### src/rtl/keccak_padder_multi_pkg.sv
// Shared constants, state encoding and helpers for the multi-message Keccak padder.
package keccak_pkg;

  localparam int RATE_SHA3_224 = 18;
  localparam int RATE_SHA3_256 = 17;
  localparam int RATE_SHA3_384 = 13;
  localparam int RATE_SHA3_512 = 9;
  localparam int RATE_SHAKE128 = 21;
  localparam int RATE_SHAKE256 = 17;

  localparam logic [7:0] DS_KECCAK = 8'h01;
  localparam logic [7:0] DS_SHA3   = 8'h06;
  localparam logic [7:0] DS_SHAKE  = 8'h1F;

  typedef enum logic [1:0] {
    IDLE,
    ABSORB,
    PAD,
    FULL
  } pad_state_e;

  // Zero or oversize rates fall back to the widest block the buffer holds.
  function automatic int clamp_rate(input int rate, input int max_rate);
    return (rate == 0 || rate > max_rate) ? max_rate : rate;
  endfunction

endpackage

### src/rtl/keccak_padder_multi_if.sv
// Byte-stream input and block output bundle between user, padder and permutation.
interface keccak_padder_multi_if
  import keccak_pkg::*;
#(
  parameter int MAX_RATE_WORDS = 21,
  parameter int CNT_W          = $clog2(MAX_RATE_WORDS + 1)
);

  logic [CNT_W-1:0]              rate_words;
  logic [7:0]                    dsbyte;
  logic [63:0]                   in;
  logic                          in_valid;
  logic                          is_last;
  logic [2:0]                    byte_num;
  logic                          in_ready;
  logic [64*MAX_RATE_WORDS-1:0]  out;
  logic                          out_valid;
  logic                          out_last;
  logic                          f_ack;

  modport master (
    output rate_words, dsbyte, in, in_valid, is_last, byte_num, f_ack,
    input  in_ready, out, out_valid, out_last
  );

  modport slave (
    input  rate_words, dsbyte, in, in_valid, is_last, byte_num, f_ack,
    output in_ready, out, out_valid, out_last
  );

endinterface

### src/rtl/keccak_padder_multi_pad_word.sv
// Builds one buffer word: truncates a final word, inserts the domain byte, sets the 0x80 end marker.
module keccak_pad_word
  import keccak_pkg::*;
(
  input  logic [63:0] in_i,
  input  logic [2:0]  byte_num_i,
  input  logic [7:0]  ds_i,
  input  logic        is_last_i,
  input  logic        is_final_slot_i,
  output logic [63:0] word_o
);

  always_comb begin
    word_o = '0;
    for (int b = 0; b < 8; b++) begin
      if (!is_last_i || b < int'(byte_num_i)) begin
        word_o[63-8*b -: 8] = in_i[63-8*b -: 8];
      end else if (b == int'(byte_num_i)) begin
        word_o[63-8*b -: 8] = ds_i;
      end
    end
    // OR rather than overwrite so a domain byte landing in byte 7 keeps its bits.
    if (is_final_slot_i) begin
      word_o[7:0] = word_o[7:0] | 8'h80;
    end
  end

endmodule

### src/rtl/keccak_padder_multi.sv
// Multi-message Keccak/SHA-3 padder: packs 64-bit words into rate-sized blocks with pad10*1.
//   state  | meaning
//   IDLE   | waiting for the first word of a message; rate/ds sampled here
//   ABSORB | accepting data words into the current block
//   PAD    | filling the rest of the final block with zero words
//   FULL   | block presented to the permutation until f_ack
module keccak_padder_multi
  import keccak_pkg::*;
#(
  parameter int MAX_RATE_WORDS = 21,
  parameter int CNT_W          = $clog2(MAX_RATE_WORDS + 1)
)(
  input  logic                  clk,
  input  logic                  reset,
  keccak_padder_multi_if.slave  bus
);

  pad_state_e        state_q;
  logic [CNT_W-1:0]  cnt_q;
  logic [CNT_W-1:0]  rate_q;
  logic [7:0]        ds_q;
  logic              last_q;
  logic              in_ready_q;
  logic              out_valid_q;
  logic              out_last_q;
  logic [63:0]       blk_q [MAX_RATE_WORDS];

  logic              accept;
  logic [CNT_W-1:0]  rate_sel;
  logic [CNT_W-1:0]  rate_cur;
  logic [CNT_W-1:0]  slot;
  logic [CNT_W-1:0]  slot_nxt;
  logic              reach;
  logic [63:0]       pw_in;
  logic              pw_last;
  logic [7:0]        pw_ds;
  logic              pw_final;
  logic [63:0]       pad_word;
  logic [64*MAX_RATE_WORDS-1:0] out_flat;

  always_comb begin
    accept   = bus.in_valid & in_ready_q;
    rate_sel = CNT_W'(clamp_rate(int'(bus.rate_words), MAX_RATE_WORDS));
    rate_cur = (state_q == IDLE) ? rate_sel : rate_q;
    slot     = (state_q == IDLE) ? '0 : cnt_q;
    slot_nxt = slot + CNT_W'(1);
    reach    = (slot_nxt == rate_cur);
    pw_in    = (state_q == PAD) ? 64'd0 : bus.in;
    pw_last  = (state_q == PAD) ? 1'b0 : bus.is_last;
    pw_ds    = (state_q == IDLE) ? bus.dsbyte : ds_q;
    // The end marker belongs only to the message's last block.
    pw_final = (state_q == PAD) ? reach : (bus.is_last & reach);
  end

  keccak_pad_word u_pad_word (
    .in_i            (pw_in),
    .byte_num_i      (bus.byte_num),
    .ds_i            (pw_ds),
    .is_last_i       (pw_last),
    .is_final_slot_i (pw_final),
    .word_o          (pad_word)
  );

  always_ff @(posedge clk) begin
    if (reset) begin
      state_q     <= IDLE;
      cnt_q       <= '0;
      rate_q      <= CNT_W'(MAX_RATE_WORDS);
      ds_q        <= '0;
      last_q      <= 1'b0;
      in_ready_q  <= 1'b1;
      out_valid_q <= 1'b0;
      out_last_q  <= 1'b0;
      for (int k = 0; k < MAX_RATE_WORDS; k++) blk_q[k] <= '0;
    end else begin
      case (state_q)
        IDLE, ABSORB: begin
          if (accept) begin
            if (state_q == IDLE) begin
              rate_q <= rate_sel;
              ds_q   <= bus.dsbyte;
            end
            blk_q[slot] <= pad_word;
            cnt_q       <= slot_nxt;
            if (reach) begin
              state_q     <= FULL;
              last_q      <= bus.is_last;
              out_valid_q <= 1'b1;
              out_last_q  <= bus.is_last;
              in_ready_q  <= 1'b0;
            end else if (bus.is_last) begin
              state_q    <= PAD;
              in_ready_q <= 1'b0;
            end else begin
              state_q <= ABSORB;
            end
          end
        end
        PAD: begin
          blk_q[slot] <= pad_word;
          cnt_q       <= slot_nxt;
          if (reach) begin
            state_q     <= FULL;
            last_q      <= 1'b1;
            out_valid_q <= 1'b1;
            out_last_q  <= 1'b1;
          end
        end
        FULL: begin
          if (bus.f_ack) begin
            for (int k = 0; k < MAX_RATE_WORDS; k++) blk_q[k] <= '0;
            cnt_q       <= '0;
            out_valid_q <= 1'b0;
            out_last_q  <= 1'b0;
            in_ready_q  <= 1'b1;
            state_q     <= last_q ? IDLE : ABSORB;
          end
        end
        default: state_q <= IDLE;
      endcase
    end
  end

  always_comb begin
    out_flat = '0;
    for (int k = 0; k < MAX_RATE_WORDS; k++) begin
      out_flat[64*MAX_RATE_WORDS-1-64*k -: 64] = blk_q[k];
    end
  end

  assign bus.out       = out_flat;
  assign bus.in_ready  = in_ready_q;
  assign bus.out_valid = out_valid_q;
  assign bus.out_last  = out_last_q;

endmodule
### src/flat_wrapper.sv
// flat-port wrapper written by rule: the top's interface ports become plain ports
module keccak_padder_multi_flat import keccak_pkg::*;
#(
  parameter int MAX_RATE_WORDS = 21,
  parameter int CNT_W          = $clog2(MAX_RATE_WORDS + 1)
)
  (clk, reset, bus_rate_words, bus_dsbyte, bus_in, bus_in_valid, bus_is_last, bus_byte_num, bus_f_ack, bus_in_ready, bus_out, bus_out_valid, bus_out_last);
  keccak_padder_multi_if #(.MAX_RATE_WORDS(MAX_RATE_WORDS), .CNT_W(CNT_W)) bus_i ();
  input  logic clk;
  input  logic reset;
  input wire logic [$bits(bus_i.rate_words)-1:0] bus_rate_words;
  input wire logic [$bits(bus_i.dsbyte)-1:0] bus_dsbyte;
  input wire logic [$bits(bus_i.in)-1:0] bus_in;
  input wire logic [$bits(bus_i.in_valid)-1:0] bus_in_valid;
  input wire logic [$bits(bus_i.is_last)-1:0] bus_is_last;
  input wire logic [$bits(bus_i.byte_num)-1:0] bus_byte_num;
  input wire logic [$bits(bus_i.f_ack)-1:0] bus_f_ack;
  output wire logic [$bits(bus_i.in_ready)-1:0] bus_in_ready;
  output wire logic [$bits(bus_i.out)-1:0] bus_out;
  output wire logic [$bits(bus_i.out_valid)-1:0] bus_out_valid;
  output wire logic [$bits(bus_i.out_last)-1:0] bus_out_last;
  assign bus_i.rate_words = bus_rate_words;
  assign bus_i.dsbyte = bus_dsbyte;
  assign bus_i.in = bus_in;
  assign bus_i.in_valid = bus_in_valid;
  assign bus_i.is_last = bus_is_last;
  assign bus_i.byte_num = bus_byte_num;
  assign bus_i.f_ack = bus_f_ack;
  assign bus_in_ready = bus_i.in_ready;
  assign bus_out = bus_i.out;
  assign bus_out_valid = bus_i.out_valid;
  assign bus_out_last = bus_i.out_last;
  keccak_padder_multi #(.MAX_RATE_WORDS(MAX_RATE_WORDS), .CNT_W(CNT_W)) u_core (.clk(clk), .reset(reset), .bus(bus_i));
endmodule
### config.mk
export PLATFORM = asap7
export DESIGN_NAME = keccak_padder_multi_flat
export DESIGN_NICKNAME = d
export VERILOG_FILES = /design/src/rtl/keccak_padder_multi_pkg.sv /design/src/rtl/keccak_padder_multi_if.sv /design/src/rtl/keccak_padder_multi_pad_word.sv /design/src/rtl/keccak_padder_multi.sv /design/src/flat_wrapper.sv
export SDC_FILE = /design/constraint.sdc
export NUM_CORES = 2
export LEC_CHECK = 0
export ABC_CLOCK_PERIOD_IN_PS = 530
export BUFFER_PORTS_ARGS = -buffer_cell BUFx4_ASAP7_75t_R
export CAP_MARGIN = 25
export CORE_AREA = 1 1 47.7 47.9
export CORNER = WC
export DETAILED_ROUTE_END_ITERATION = 12
export DIE_AREA = 0 0 48.7 48.9
export PLACE_DENSITY = 0.69
export SETUP_SLACK_MARGIN = 5.0
export SYNTH_ARGS = -nofsm -noshare
export SYNTH_HDL_FRONTEND = slang
export SYNTH_SLANG_ARGS = --single-unit
### constraint.sdc
# times in ps, capacitances in fF
create_clock -name clk -period 530 [get_ports clk]
set_input_delay 79.5 -clock clk [delete_from_list [all_inputs] [get_ports clk]]
set_output_delay 79.5 -clock clk [all_outputs]
set_load 1 [all_outputs]
==> run summary <==
RSZ-0062 raised after global routing -> yes
I/O pin cnt -> 1432
Max Slew Vio Count -> 0
crit share post-route -> 0.993
CORE AREA -> 2180 µm²
Port-buffer cells -> 1431
Min-Delay Path Depth -> 4
final WL -> 29700 µm
status -> finished clean
Worst Setup Start Kind -> flip-flop
final setup vio count -> 0
fin area -> 997 µm²
first-pass GRT wire length -> 39700 µm
Syn Area/Cell -> 0.128 µm²
CTS tree -> built
Crit. End Element -> flip-flop
via count -> 64500
DRC Markers -> 0
Sink Count -> 1368
WP data required -> 653 ps
CP max FO -> 10
DR vias/cell -> 8.07
setup total negative slack -> 0 ps
worst rel slew slack -> 0.415
Yosys reg bits -> 1368
die area -> 2380 µm²
clock share of power -> 0.440
area of the multi-input gates -> 281 µm²
Flop pwr share -> 0.473
GP Congestion -> 0.596
Post-Syn Area -> 789 µm²
clock latency on the worst-skew pair -> 136 ps
Arrival @ worst endpoint -> 649 ps
GRT overflow -> 0
routed length on M4 -> 5000 µm
Worst-path clk slew -> 24 ps
routed wl M3 -> 13400 µm
Logic pwr share -> 0.087
final hold vios -> 0
max cap viols -> 0
layout cell share with drive strength beyond 1 -> 0.282
Filler cells -> 10100
Nets -> 7585
post-place instance area -> 941 µm²
register area -> 399 µm²
fin crit period -> 526 ps
H-tree Lvls -> 3
Static Leak -> 17700 nW
post-route ant nets -> 0
PD cells -> 5200 nW/µm²
Max VDD drop -> 2.93 mV
HPWL Detailed -> 22000 µm
number of iterations in the first detailed-routing pass -> 6
post-synth cell types -> 39
antenna cell count -> 0
Starting Density -> 0.362
WS Path Type -> flip-flop to flip-flop
drt wl/cell -> 3.72 µm
Max Freq -> 1900 MHz
Post-Syn Nets -> 6234
setup ws final -> 3.69 ps
GRT Util Overall -> 0.141
clk root buf -> BUFx16f
Switch Pwr -> 1.21 mW
Post-Syn Instances -> 6149
Setup Slack @ Placement -> -16.1 ps
vias in the first global route -> 54900
Least-Margin Pin Slew -> 187 ps
Synth warnings -> 1
internal power -> 3.96 mW
Main synth FF type -> DFFHQNx1
R2R depth -> 11
Die X -> 48.7 µm
clock buffer depth -> 3
R2R Setup Slk -> 4 ps
pin count of the biggest net entering global routing -> 66
Rows -> 173
min-delay worst type -> primary input to flip-flop
post-route clock skew -> 15.5 ps
register area share after synthesis -> 0.506
DR iter-0 viols -> 1858
Net Sw Frac -> 0.233
die height -> 48.9 µm
area delta synth->final -> 26.4%
CTS buffer count -> 77
asr flop ratio synth -> 0
M2 wire length -> 9990 µm
[cells in the mapped netlist, types with 9 or more instances]
master    number  area [µm²]
OAI21x1      535        62.4
NOR2x1        16        1.40
DFFHQNx1    1368         399
AO21x1       695        60.8
BUFx4f        43        5.02
OA211x2       13        1.52
OA21x2        12        1.22
BUFx2        400        29.2
NAND2x1       21        1.84
AOI22x1       25        3.65
OR3x1        538        47.1
OAI22x1      160        23.3
AND2x2        32        2.80
AO32x1        17        1.98
BUFx6f        53        7.73
NAND2x2       19        2.77
BUFx12f        9        2.36
INVx1       1363        59.6
AOI21x1       11        1.28
AND3x1       682        59.7
AO22x1        18        2.36
BUFx3         78        6.82
[power groups by stage]
stage	registers (mW)	logic (mW)	clock network, mW
after floorplan	2.53	0.259	0
after global placement	2.53	0.430	0
after detailed placement	2.53	0.430	0
after CTS	2.45	0.440	2.28
after global routing	2.45	0.465	2.35
final	2.45	0.452	2.28
[critical path, stage by stage (launching register included)]
cell and delay [ps]:
DFFHQNx1 92, BUFx6f 43, INVx6 16, AND2x4 28, OA21x2 39, AND4x2 75
BUFx12f 39, NAND2x2 32, BUFx6f 39, BUFx12f 27, AND3x1 29, AO21x1 34
[sequential cells by signal (all words and copies together), names as in the netlist]
register / cells
u_core.bus.out_valid: 1
u_core.blk_q: 1344
u_core.bus.in_ready: 1
u_core.last_q: 1
u_core.bus.out_last: 1
u_core.ds_q: 8
u_core.state_q: 2
u_core.cnt_q: 5
u_core.rate_q: 5
[final timing paths]
check                                                     endpoint                               start
worst max-delay path             u_core.blk_q[14][4]$_SDFFCE_PN0P_      u_core.state_q[1]$_SDFFE_PP0P_
worst min-delay path                  u_core.cnt_q[0]$_SDFFE_PP0P_                           bus_f_ack
worst max register to register   u_core.blk_q[14][4]$_SDFFCE_PN0P_      u_core.state_q[1]$_SDFFE_PP0P_
worst min register to register  u_core.blk_q[12][24]$_SDFFCE_PN0P_  u_core.blk_q[12][24]$_SDFFCE_PN0P_
[cell families (layout without fill, tap and decap cells)]
family                 Yosys count  after routing  share of synthesized area
buffers and inverters         1950           3359                      0.141
flip-flops                    1368           1368                      0.506
XOR/XNOR                         5              5                    0.00102
AO/OA/AOI/OAI                 1491           1491                      0.202
AND/OR/NAND/NOR               1335           1335                      0.150
[cell type report]
| cell class | count | share of cell area |
|---|---|---|
| Sequential cell | 1368 | 0.400 |
| Multi-Input combinational cell | 2831 | 0.282 |
| Inverter | 1365 | 0.0600 |
| Clock inverter | 20 | 0.00490 |
| Clock buffer | 117 | 0.0408 |
| Timing Repair Buffer | 1857 | 0.200 |
| Tap cell | 433 | 0.0127 |
[layout by cell type, fill, tap and decap left out, drive strengths merged, types with 2 or more instances in the layout]
cell type	count
BUF	1974
INV	1375
DFFHQN	1368
AO21	696
AND3	683
OR3	538
OAI21	535
OAI22	160
NAND2	40
AND2	33
AOI22	25
AO22	18
AO32	17
NOR2	16
OA211	13
OA21	12
AOI21	11
CKINVDC	10
OR4	7
AND4	7
XNOR2	5
OR2	4
AND5	3
NAND3	3
AOI211	2
[what timing repair did]
action	in CTS	in global routing
gates cloned	3	8
hold endpoints to repair	3	0
pin swaps	25	44
resized for setup	109	83
setup buffers	7	11
setup endpoints to repair	931	714
hold buffers	2	0
[metal layers]
metal  vias to the layer above  global-route usage  part of all wire
M2                       34800               0.318              0.34
M1                       22300                   -                 -
M7                           -                   0                 0
M3                        6414               0.272              0.45
M4                         970              0.0698              0.17
M6                           0                   0           0.00017
M5                          10              0.0350             0.042
[through the flow]
step | power, mW | utilization | std cells | hold WS [ps]
floorplan | 2.79 | - | 6149 | 72.5
global placement | 2.96 | 0.432 | 7824 | 77.7
detailed placement | 2.96 | 0.432 | 7824 | 77.4
CTS | 5.17 | 0.455 | 7973 | 2.00
global route | 5.26 | 0.458 | 7991 | 11.7
finish | 5.18 | 0.458 | 7991 | 24.6
No activity file was read; power rests on OpenSTA's default activity.
